File: config.mk
export PLATFORM = asap7
export DESIGN_NAME = counter_sweep_ctrl
export DESIGN_NICKNAME = d
export VERILOG_FILES = /design/src/rtl/counter_pkg.sv /design/src/rtl/updown_counter_ld.sv /design/src/rtl/counter_sweep_ctrl.sv
export SDC_FILE = /design/constraint.sdc
export NUM_CORES = 1
export LEC_CHECK = 0
export BUFFER_PORTS_ARGS = -buffer_cell BUFx4_ASAP7_75t_R
export CAP_MARGIN = 20
export CORE_ASPECT_RATIO = 1.5
export CORE_MARGIN = 3
export CORE_UTILIZATION = 40
export CORNER = WC
export DETAILED_ROUTE_END_ITERATION = 16
export SLEW_MARGIN = 25
export SYNTH_ARGS = -nofsm -noshare
export SYNTH_HDL_FRONTEND = slang
export SYNTH_SLANG_ARGS = --single-unit
File: constraint.sdc
# times in ps, capacitances in fF
create_clock -name clk -period 560 [get_ports clk]
set_input_delay 0 -clock clk [delete_from_list [all_inputs] [get_ports clk]]
set_output_delay 0 -clock clk [all_outputs]
set_load 10 [all_outputs]
File: src/rtl/counter_pkg.sv
// Shared definitions for the triangle-sweep counter slice: FSM encoding and default widths.
package counter_pkg;

    localparam int unsigned DEF_BITS = 4;
    localparam int unsigned DEF_SW   = 8;

    typedef enum logic [1:0] {
        ST_IDLE     = 2'd0,
        ST_RUN_UP   = 2'd1,
        ST_RUN_DOWN = 2'd2
    } sweep_state_t;

endpackage

File: src/rtl/updown_counter_ld.sv
// Loadable up/down counter; a load takes priority over a count step.
module updown_counter_ld
    import counter_pkg::*;
#(
    parameter int unsigned BITS = DEF_BITS
) (
    input  logic            clk,
    input  logic            reset,
    input  logic            load,
    input  logic [BITS-1:0] load_val,
    input  logic            en,
    input  logic            up,
    output logic [BITS-1:0] q
);

    logic [BITS-1:0] r_q;

    always_ff @(posedge clk) begin
        if (reset) begin
            r_q <= '0;
        end else if (load) begin
            r_q <= load_val;
        end else if (en) begin
            r_q <= up ? r_q + BITS'(1) : r_q - BITS'(1);
        end
    end

    assign q = r_q;

endmodule

File: src/rtl/counter_sweep_ctrl.sv
// Sequences an up/down counter through lo->hi->lo triangle sweeps, one-shot or continuous,
// with pause, abort and a completed-sweep count.
module counter_sweep_ctrl
    import counter_pkg::*;
#(
    parameter int unsigned BITS = DEF_BITS,
    parameter int unsigned SW   = DEF_SW
) (
    input  logic            clk,
    input  logic            reset,
    input  logic            start,
    input  logic            stop,
    input  logic            pause,
    input  logic            cont,
    input  logic [BITS-1:0] lo,
    input  logic [BITS-1:0] hi,
    output logic [BITS-1:0] q,
    output logic            up,
    output logic            busy,
    output logic            done,
    output logic            err,
    output logic [SW-1:0]   sweeps
);

    sweep_state_t    r_state;
    logic [BITS-1:0] r_lo;
    logic [BITS-1:0] r_hi;
    logic            r_cont;
    logic            r_up;
    logic            r_busy;
    logic            r_done;
    logic            r_err;
    logic [SW-1:0]   r_sweeps;

    logic [BITS-1:0] w_q;
    logic [BITS-1:0] w_q_inc;
    logic [BITS-1:0] w_q_dec;
    logic            w_lo_ok;
    logic            w_load;
    logic            w_en;
    logic            w_dir_up;

    // Limits never let q leave [lo, hi], so these never wrap while a step is taken.
    assign w_q_inc = w_q + BITS'(1);
    assign w_q_dec = w_q - BITS'(1);
    assign w_lo_ok = lo < hi;

    // Counter controls for the step taken at the coming edge.
    always_comb begin
        w_load   = 1'b0;
        w_en     = 1'b0;
        w_dir_up = 1'b0;
        if (!stop) begin
            case (r_state)
                ST_IDLE:     w_load = start && w_lo_ok;
                ST_RUN_UP:   begin w_en = !pause; w_dir_up = 1'b1; end
                ST_RUN_DOWN: w_en = !pause;
                default:     w_en = 1'b0;
            endcase
        end
    end

    always_ff @(posedge clk) begin
        if (reset) begin
            r_state  <= ST_IDLE;
            r_lo     <= '0;
            r_hi     <= '0;
            r_cont   <= 1'b0;
            r_up     <= 1'b0;
            r_busy   <= 1'b0;
            r_done   <= 1'b0;
            r_err    <= 1'b0;
            r_sweeps <= '0;
        end else begin
            r_done <= 1'b0;
            r_err  <= 1'b0;
            if (stop) begin
                r_state <= ST_IDLE;
                r_up    <= 1'b0;
                r_busy  <= 1'b0;
            end else begin
                case (r_state)
                    ST_IDLE: begin
                        if (start && w_lo_ok) begin
                            r_lo     <= lo;
                            r_hi     <= hi;
                            r_cont   <= cont;
                            r_sweeps <= '0;
                            r_state  <= ST_RUN_UP;
                            r_up     <= 1'b1;
                            r_busy   <= 1'b1;
                        end else if (start) begin
                            r_err <= 1'b1;
                        end
                    end
                    ST_RUN_UP: begin
                        if (!pause && (w_q_inc == r_hi)) begin
                            r_state <= ST_RUN_DOWN;
                            r_up    <= 1'b0;
                        end
                    end
                    ST_RUN_DOWN: begin
                        if (!pause && (w_q_dec == r_lo)) begin
                            r_sweeps <= r_sweeps + SW'(1);
                            if (r_cont) begin
                                r_state <= ST_RUN_UP;
                                r_up    <= 1'b1;
                            end else begin
                                r_state <= ST_IDLE;
                                r_busy  <= 1'b0;
                                r_done  <= 1'b1;
                            end
                        end
                    end
                    default: r_state <= ST_IDLE;
                endcase
            end
        end
    end

    updown_counter_ld #(.BITS(BITS)) u_cnt (
        .clk      (clk),
        .reset    (reset),
        .load     (w_load),
        .load_val (lo),
        .en       (w_en),
        .up       (w_dir_up),
        .q        (w_q)
    );

    assign q      = w_q;
    assign up     = r_up;
    assign busy   = r_busy;
    assign done   = r_done;
    assign err    = r_err;
    assign sweeps = r_sweeps;

endmodule

==> results.yml, run 1 <==
worst_setup_path:
  critPathMaxFanout: 8
  path_buf_inv: 0
  slowest_stage: "DFFHQNx1"
  crit_path_start_kind: "register"
  crit_required_ps: 623
  critPathTopFamily: "flip-flops"
  r2r_slack_ps: 110
  critPathKind: "reg -> reg"
  arrival_ps: 513
  worst_setup_path_end_kind: "register"
  cp_slowest_stage_delay_ps: 135
  path_cells: "XOR2x2, XNOR2x1, OA21x2, AO21x1, AND4x1, AO32x1"
floorplan:
  ioPinCount: 30
  row_count: 36
  core-area_um2: 65.6
  die_h_um: 16.2
  initial_core_util: 0.424
  die-area_um2: 208
  die_w_um: 12.8
timing:
  timing.final.ws_setup_ps: 110
  tightest_slew_ps: 179
  fmax_mhz: 2220
  fin_crit_ps: 450
  hold_viol: 0
  slew_violations: 0
  slew_headroom: 0.439
  setup_viol: 0
  setup_tns_ps: 0
  fin_skew_ps: 8.96
  finalCritPeriodShare: 0.804
  rsz0062_at_grt: "false"
synthesis:
  ys_seq_area_frac: 0.283
  synth.distinct_cells: 35
  synth-main-ff-cell: "DFFHQNx1"
  ys_seq_elements: 27
  syn_area_um2: 27.8
  syn_nets: 239
  yosys_warnings: 1
  synth_area_per_cell_um2: 0.124
  synthCells: 225
  ys_async_sr_fraction: 0
drt:
  ant_nets: 0
  wl_um: 574
  dr.pass1.iters: 3
  vias: 1903
  detail_route.drc_violations: 0
  first_iter_violations: 25
  wl_per_cell_um: 1.72
  via_per_inst: 5.71
placement:
  place_ws_ps: 116
  numPortBuffers: 29
  gp_congestion: 0.527
  dp_hpwl_um: 462
clock_network:
  clkSlewWorstSetupHoldPaths_ps: 76
  cts_max_level: 1
  postCtsResizedCells: 0
  cts_sinks: 27
  cts_hold_buf: 23
  cts_made_buffers: 3
  clockBufferDepth: 2
  insertion_delay_ps: 78
  cts_tree: "built"
  cts_setup_buffers: 0
  cts-root-buf: "BUFx2"
global_routing:
  grt.total_usage: 0.0336
  grt_pass1_vias: 1844
  grt_start_max_net_pins: 27
  overflow: 0
  grt_first_pass_wirelength_um: 906
power:
  max-vdd-ir-drop_mv: 0.858
  p_sw_uw: 32.4
  cellLeakagePower_uw: 0.430
  clockPowerShare: 0.190
  p_sw_frac: 0.311
  p_seq_frac: 0.483
  power_density_nw_per_um2: 3230
  intPower_uw: 71.1
  combPwrFrac: 0.327
cells_and_area:
  num-fill-cells: 353
  nets: 276
  num_antenna_cells: 0
  syn_to_final_growth_pct: 15.5
  final_layout_size_suffix_gt1_frac: 0.467
  final_util: 0.490
job:
  drv_cap: 0
worst_hold_path:
  hp-class: "in -> reg"
status:
  status: "completed"
==> registers in the layout, summed over array words and instances, names as in the netlist <==
register	cells
r_cont	1
r_lo	4
u_cnt.q	4
r_state	2
busy	1
err	1
up	1
done	1
r_hi	4
sweeps	8
==> power groups by stage <==
stage	combinational, µW	clock, µW	sequential (µW)
2_1_floorplan	31.2	0	51.1
3_3_place_gp	31.6	0	52.1
3_5_place_dp	31.7	0	52.1
4_1_cts	33.9	19.9	50.3
5_1_grt	35.7	21.2	50.5
6_report	34.0	19.7	50.2
==> cell usage after synthesis, drive strengths merged, types with 2 or more instances <==
| cell type | count | area [µm²] |
|---|---|---|
| DFFHQN | 27 | 7.87 |
| XNOR2 | 10 | 1.62 |
| OR2 | 4 | 0.350 |
| AO32 | 5 | 0.583 |
| AOI21 | 4 | 0.467 |
| AND4 | 5 | 0.510 |
| OR4 | 8 | 0.816 |
| OAI21 | 2 | 0.233 |
| OA31 | 2 | 0.437 |
| BUF | 27 | 3.21 |
| NOR2 | 5 | 0.437 |
| OA21 | 16 | 1.63 |
| OA211 | 11 | 1.28 |
| NAND2 | 17 | 1.49 |
| AND2 | 9 | 0.846 |
| INV | 34 | 1.50 |
| NOR3 | 2 | 0.321 |
| OAI22 | 2 | 0.292 |
| XOR2 | 4 | 0.642 |
| OR3 | 8 | 0.700 |
| AND5 | 4 | 0.467 |
| AND3 | 12 | 1.05 |
==> layout make-up <==
type                    instances  area [µm²]  area share
multi-input cells             137        15.3       0.474
flip-flops and latches         27        7.87       0.245
repair buffers                 59        5.15       0.160
well taps                      72        2.10      0.0652
inverters                      34        1.50      0.0467
clock buffers                   4       0.292     0.00906
==> worst paths after layout <==
check	from	to	depth (start not counted)
worst max register to register	u_cnt.q[2]	sweeps[3]	6
worst min-delay path	reset	sweeps[2]	4
worst max-delay path	u_cnt.q[2]	sweeps[3]	6
worst min register to register	sweeps[7]	sweeps[7]	2
==> cell usage in the layout, fill, tap and decap left out, drive strengths merged <==
cell and count:
AND2 9, AND3 12, AND4 5, AND5 4, AO21 1, AO211 1, AO221 1, AO31 1
AO32 5, AOI21 4, AOI22 1, BUF 63, DFFHQN 27, INV 34, MAJ 1, NAND2 17
NOR2 5, NOR3 2, OA21 16, OA211 11, OA31 2, OAI21 2, OAI22 2, OR2 4
OR3 8, OR4 8, OR5 1, XNOR2 10, XOR2 4
==> logic make-up (layout without fill, tap and decap cells) <==
group | Yosys count | count (layout) | share of synthesized area
flops | 27 | 27 | 0.283
simple gates | 75 | 75 | 0.255
buf+inv | 61 | 97 | 0.169
compound gates | 47 | 47 | 0.207
xor+xnor | 14 | 14 | 0.0812
fa+ha+maj | 1 | 1 | 0.00471
==> tightest hold or removal path: stages <==
cell,delay [ps]
BUFx2,19
BUFx4,38
NOR2x1,18
AO221x1,40
==> per-stage QoR <==
| stage | instances | hold WS (ps) | instance area, µm² | power [µW] |
|---|---|---|---|---|
| finish | 333 | 2.34 | 32.2 | 104 |
| global route | 333 | 3.46 | 32.2 | 107 |
| CTS | 330 | 0.444 | 32.0 | 104 |
| detailed placement | 303 | 38.7 | 30.0 | 83.8 |
| global placement | 303 | 40.2 | 30.0 | 83.8 |
| floorplan | 225 | 2.86 | 27.8 | 82.3 |
==> per-layer routing <==
metal | vias to the layer above | track usage | wire length, µm
M6 | 0 | 0 | 0
M7 | - | 0 | 0
M3 | 60 | 0.0731 | 302
M2 | 1001 | 0.0575 | 185
M5 | 0 | 0.0140 | 32
M1 | 825 | - | -
M4 | 17 | 0.0183 | 54
Note: power is estimated with default switching activity, not from simulation.
==> run 2: changes to the inputs <==
==> constraint.sdc (replaced) <==
# times in ps, capacitances in fF
create_clock -name clk -period 390 [get_ports clk]
set_input_delay 0 -clock clk [delete_from_list [all_inputs] [get_ports clk]]
set_output_delay 0 -clock clk [all_outputs]
set_load 10 [all_outputs]
==> run 2 against run 1 <==
Compared with the run above: the flow now finishes with violations (setup timing); clock skew is 0.32 ps lower; total power is 54% higher; final cell count is 7.8% higher; largest power group unchanged; highest routed layer unchanged.
==> results.yml, run 2 (synthesized netlist as in run 1, its figures left out) <==
cells_and_area:
  syn_to_final_growth_pct: 24.3
  layout_commonest_cell: "BUFx2"
  final_layout_size_suffix_gt1_frac: 0.530
  final_util: 0.528
  largest_reg_flops: 8
  fin_area_um2: 34.6
  layout_common_cells: "BUFx2 (52), INVx1 (31), BUFx4 (29), DFFHQNx1 (27), NAND2x1 (17)"
  num_antenna_cells: 0
  nets: 302
timing:
  slew_headroom: 0.710
  timing.final.ws_setup_ps: -13.6
  slew_violations: 0
  finalCritPeriodShare: 1.03
  rsz0062_at_grt: "true"
  fin_crit_ps: 404
  fmax_mhz: 2480
  setup_tns_ps: -114
  fin_skew_ps: 8.64
  setup_viol: 11
  tightest_slew_ps: 92.8
  hold_viol: 0
drt:
  wl_um: 587
  detail_route.drc_violations: 0
  vias: 2054
  wl_per_cell_um: 1.64
  via_per_inst: 5.72
  ant_nets: 0
  dr.pass1.iters: 2
  first_iter_violations: 43
placement:
  dp_hpwl_um: 475
  dpl_cell_area_um2: 32.0
  numPortBuffers: 29
  place_ws_ps: -20.2
  gp_congestion: 0.520
floorplan:
  die_w_um: 12.8
  die_h_um: 16.2
  ioPinCount: 30
  core-area_um2: 65.6
  die-area_um2: 208
  row_count: 36
  initial_core_util: 0.424
worst_setup_path:
  r2r_slack_ps: -14
  cp_slowest_stage_delay_ps: 103
  crit_path_start_kind: "register"
  slowest_stage: "DFFHQNx1"
  worst_setup_path_end_kind: "register"
  arrival_ps: 463
  critPathKind: "reg -> reg"
  crit_required_ps: 450
  critPathMaxFanout: 5
  path_cells: "XOR2x2, AND3x1, OA21x2, AO21x2, AND4x2, AO32x1"
power:
  cellLeakagePower_uw: 0.488
  max-vdd-ir-drop_mv: 1.27
  power_density_nw_per_um2: 4630
clock_network:
  cts_max_level: 1
  cts_sinks: 27
  cts_made_buffers: 3
  clkSlewWorstSetupHoldPaths_ps: 72
  cts-root-buf: "BUFx2"
  cts_tree: "built"
  insertion_delay_ps: 79
  clockBufferDepth: 2
status:
  status: "complete, but fails checks"
  violations: "setup timing"
global_routing:
  overflow: 0
  grt.total_usage: 0.0342
  grt_pass1_vias: 1987
  grt_first_pass_wirelength_um: 923
  grt_start_max_net_pins: 19
job:
  drv_cap: 0
worst_hold_path:
  hp-class: "in -> reg"
## run 2: cell count changes in the layout (fill, tap and decap cells not counted)
cell / before / now
AND4x1: 5 / 4
AND2x4: 1 / 2
BUFx10: 0 / 1
INVx3: 0 / 1
AO21x2: 0 / 1
INVx2: 1 / 2
BUFx6f: 0 / 3
BUFx3: 0 / 4
INVx1: 33 / 31
AND2x2: 8 / 7
BUFx2: 34 / 52
AND4x2: 0 / 1
AO21x1: 1 / 0
## run 2: power breakdown
group          internal, µW  total (µW)  switching [µW]
logic                  28.8        54.3            25.1
registers              68.6        71.0            2.40
clock network          14.7        34.9            20.2
## run 2: worst max-delay path, delay by kind of cell, from the launching register on
| kind | cells | cell delay [ps] |
|---|---|---|
| flops | 1 | 103 |
| simple gates | 2 | 101 |
| xor+xnor | 1 | 63 |
| compound gates | 3 | 118 |
## run 2: what timing repair did
item / 4_1_cts / 5_1_grt
gates resized for setup: 4 / 3
hold buffers: 25 / 0
endpoints found under the hold margin: 23 / 0
setup buffers: 3 / 0
endpoints found under the setup margin: 11 / 14
pin swaps: 14 / 7
## run 2: area by class of cell
cell class | count | area, µm²
multi-input combinational | 137 | 15.4
tap | 72 | 2.10
inverter | 34 | 1.55
clock buffer | 4 | 0.423
timing repair buffer | 85 | 7.32
sequential | 27 | 7.87
fill | 364 | 31.0
## run 2: path summary, 6_finish.rpt
path,endpoint,depth (start not counted),startpoint
setup / recovery,sweeps[4],6,r_lo[3]
hold / removal,up,4,stop
setup reg to reg,sweeps[4],6,r_lo[3]
hold reg to reg,sweeps[7],2,sweeps[7]
## run 2: metal layers
layer	up-vias	track usage	wire (µm)
M7	-	0	0
M6	0	0	0
M5	0	0.0140	29
M4	24	0.0151	49
M3	73	0.0772	317
M2	1081	0.0584	191
M1	876	-	-
## run 2: stage by stage
stage               hold slack (ps)  instances  total power, µW
detailed placement             42.9        327              124
global route                 0.0183        359              166
global placement               42.5        327              124
floorplan                      2.86        225              118
CTS                            2.61        359              161
finish                         6.62        359              160
==> run 3: changes to the inputs <==
--- a/config.mk
+++ b/config.mk
@@ -8,11 +8,10 @@
 export BUFFER_PORTS_ARGS = -buffer_cell BUFx4_ASAP7_75t_R
 export CAP_MARGIN = 20
 export CORE_ASPECT_RATIO = 1.5
-export CORE_MARGIN = 3
 export CORE_UTILIZATION = 40
 export CORNER = WC
 export DETAILED_ROUTE_END_ITERATION = 16
-export SLEW_MARGIN = 25
+export SLEW_MARGIN = 30
 export SYNTH_ARGS = -nofsm -noshare
 export SYNTH_HDL_FRONTEND = slang
 export SYNTH_SLANG_ARGS = --single-unit
==> run 3 against run 2 <==
Compared with the run above: the run still ends with setup timing unresolved; clock skew down 1.6 ps; combinational power increased by 3%; design area increased by 0.72%; non-clock buffer count grew 5; maximum frequency decreased by 0.25%; sequential cell count unchanged; wire length shrank 5.6%; register-to-register slack hardly changed; largest power group unchanged.
==> results.yml, run 3 (synthesized netlist as in run 1, its figures left out) <==
status:
  status: "complete, but fails checks"
  violations: "setup timing"
floorplan:
  ioPinCount: 30
  die_w_um: 8.81
  die-area_um2: 108
  core-area_um2: 67.4
  initial_core_util: 0.413
  row_count: 37
  die_h_um: 12.2
placement:
  dp_hpwl_um: 441
  dpl_cell_area_um2: 32.4
  gp_congestion: 0.513
  numPortBuffers: 29
worst_setup_path:
  arrival_ps: 462
  critPathKind: "reg -> reg"
  path_buf_inv: 0
  critPathTopFamily: "compound AO/OA/AOI/OAI gates"
  crit_required_ps: 447
  worst_setup_path_end_kind: "register"
  path_cells: "XOR2x2, AND3x1, OA21x2, AO21x2, AND4x2, AO32x1"
  cp_slowest_stage_delay_ps: 97
  slowest_stage: "DFFHQNx1"
  crit_path_start_kind: "register"
  critPathMaxFanout: 5
clock_network:
  cts_max_level: 1
  cts_sinks: 27
  insertion_delay_ps: 77
  clockBufferDepth: 2
  clkSlewWorstSetupHoldPaths_ps: 69
  cts_made_buffers: 3
  cts-root-buf: "BUFx2"
  cts_tree: "built"
drt:
  wl_m2_um: 191
  wl_um: 554
  ant_nets: 0
  vias: 2068
  wl_per_cell_um: 1.51
  route.m4.wl_um: 22
  dr.pass1.iters: 4
  first_iter_violations: 12
  via_per_inst: 5.65
  m3_length_um: 316
  detail_route.drc_violations: 0
global_routing:
  grt.total_usage: 0.0669
  overflow: 0
  grt_pass1_vias: 2064
  grt_first_pass_wirelength_um: 910
  grt_start_max_net_pins: 27
cells_and_area:
  fin_area_um2: 34.9
  largest_reg_flops: 8
  final_util: 0.517
  syn_to_final_growth_pct: 25.2
  nets: 307
  layout_common_cells: "BUFx2 (56), INVx1 (32), BUFx4 (29), DFFHQNx1 (27), NAND2x1 (17)"
  final_layout_size_suffix_gt1_frac: 0.534
  num_antenna_cells: 0
  layout_commonest_cell: "BUFx2"
timing:
  slew_headroom: 0.692
  fmax_mhz: 2470
  rsz0062_at_grt: "true"
  timing.final.ws_setup_ps: -14.6
  slew_violations: 0
  tightest_slew_ps: 98.4
  setup_tns_ps: -119
  finalCritPeriodShare: 1.04
  fin_skew_ps: 7.08
  setup_viol: 11
  fin_crit_ps: 405
  hold_viol: 0
power:
  max-vdd-ir-drop_mv: 1.41
  total_power_uw: 154
  cellLeakagePower_uw: 0.489
  power_density_nw_per_um2: 4420
job:
  drv_cap: 0
worst_hold_path:
  hp-class: "in -> reg"
run 3: power breakdown:
part           internal (µW)  switching [µW]
Clock                   8.18            19.1
Combinational           29.8            25.6
Sequential              68.5            2.29
run 3: repair_timing:
action | CTS | global route
endpoints found under the setup margin | 12 | 14
hold buffers | 24 | 1
pin swaps | 22 | 3
endpoints found under the hold margin | 22 | 1
setup buffers | 2 | 1
gates resized for setup | 4 | 1
run 3: worst min-delay path: cells and delay by family:
family	cells	cell delay (ps)
AOI/OAI and AO/OA	1	33
buffers and inverters	2	55
and+or+nand+nor	1	30
run 3: path summary, 6_finish.rpt:
path,startpoint,end,slack (ps),cells past startpoint
min,stop,up,8,4
max reg2reg,r_lo[3],sweeps[7],-15,6
max,r_lo[3],sweeps[7],-15,6
min reg2reg,sweeps[7],sweeps[7],104,2
run 3: layout make-up:
cell class,count,area [µm²]
repair buffers,90,7.71
multi-input cells,137,15.3
well taps,74,2.16
clock buffers,4,0.292
flip-flops and latches,27,7.87
inverters,34,1.53
fillers,394,32.6
run 3: per-layer routing:
| layer | share of wire | GRT usage |
|---|---|---|
| M3 | 0.57 | 0.159 |
| M6 | 0 | 0 |
| M4 | 0.040 | 0.0104 |
| M7 | 0 | 0 |
| M5 | 0.043 | 0.0297 |
| M2 | 0.34 | 0.121 |
run 3: per-stage QoR:
step | cells | setup WS, ps | hold slack [ps]
finish | 366 | -14.6 | 7.82
global route | 366 | -22.5 | 4.37
CTS | 364 | -14.6 | 0.996
detailed placement | 334 | -26.1 | 36.8
global placement | 334 | -21.5 | 37.1
floorplan | 225 | -39.4 | 2.86
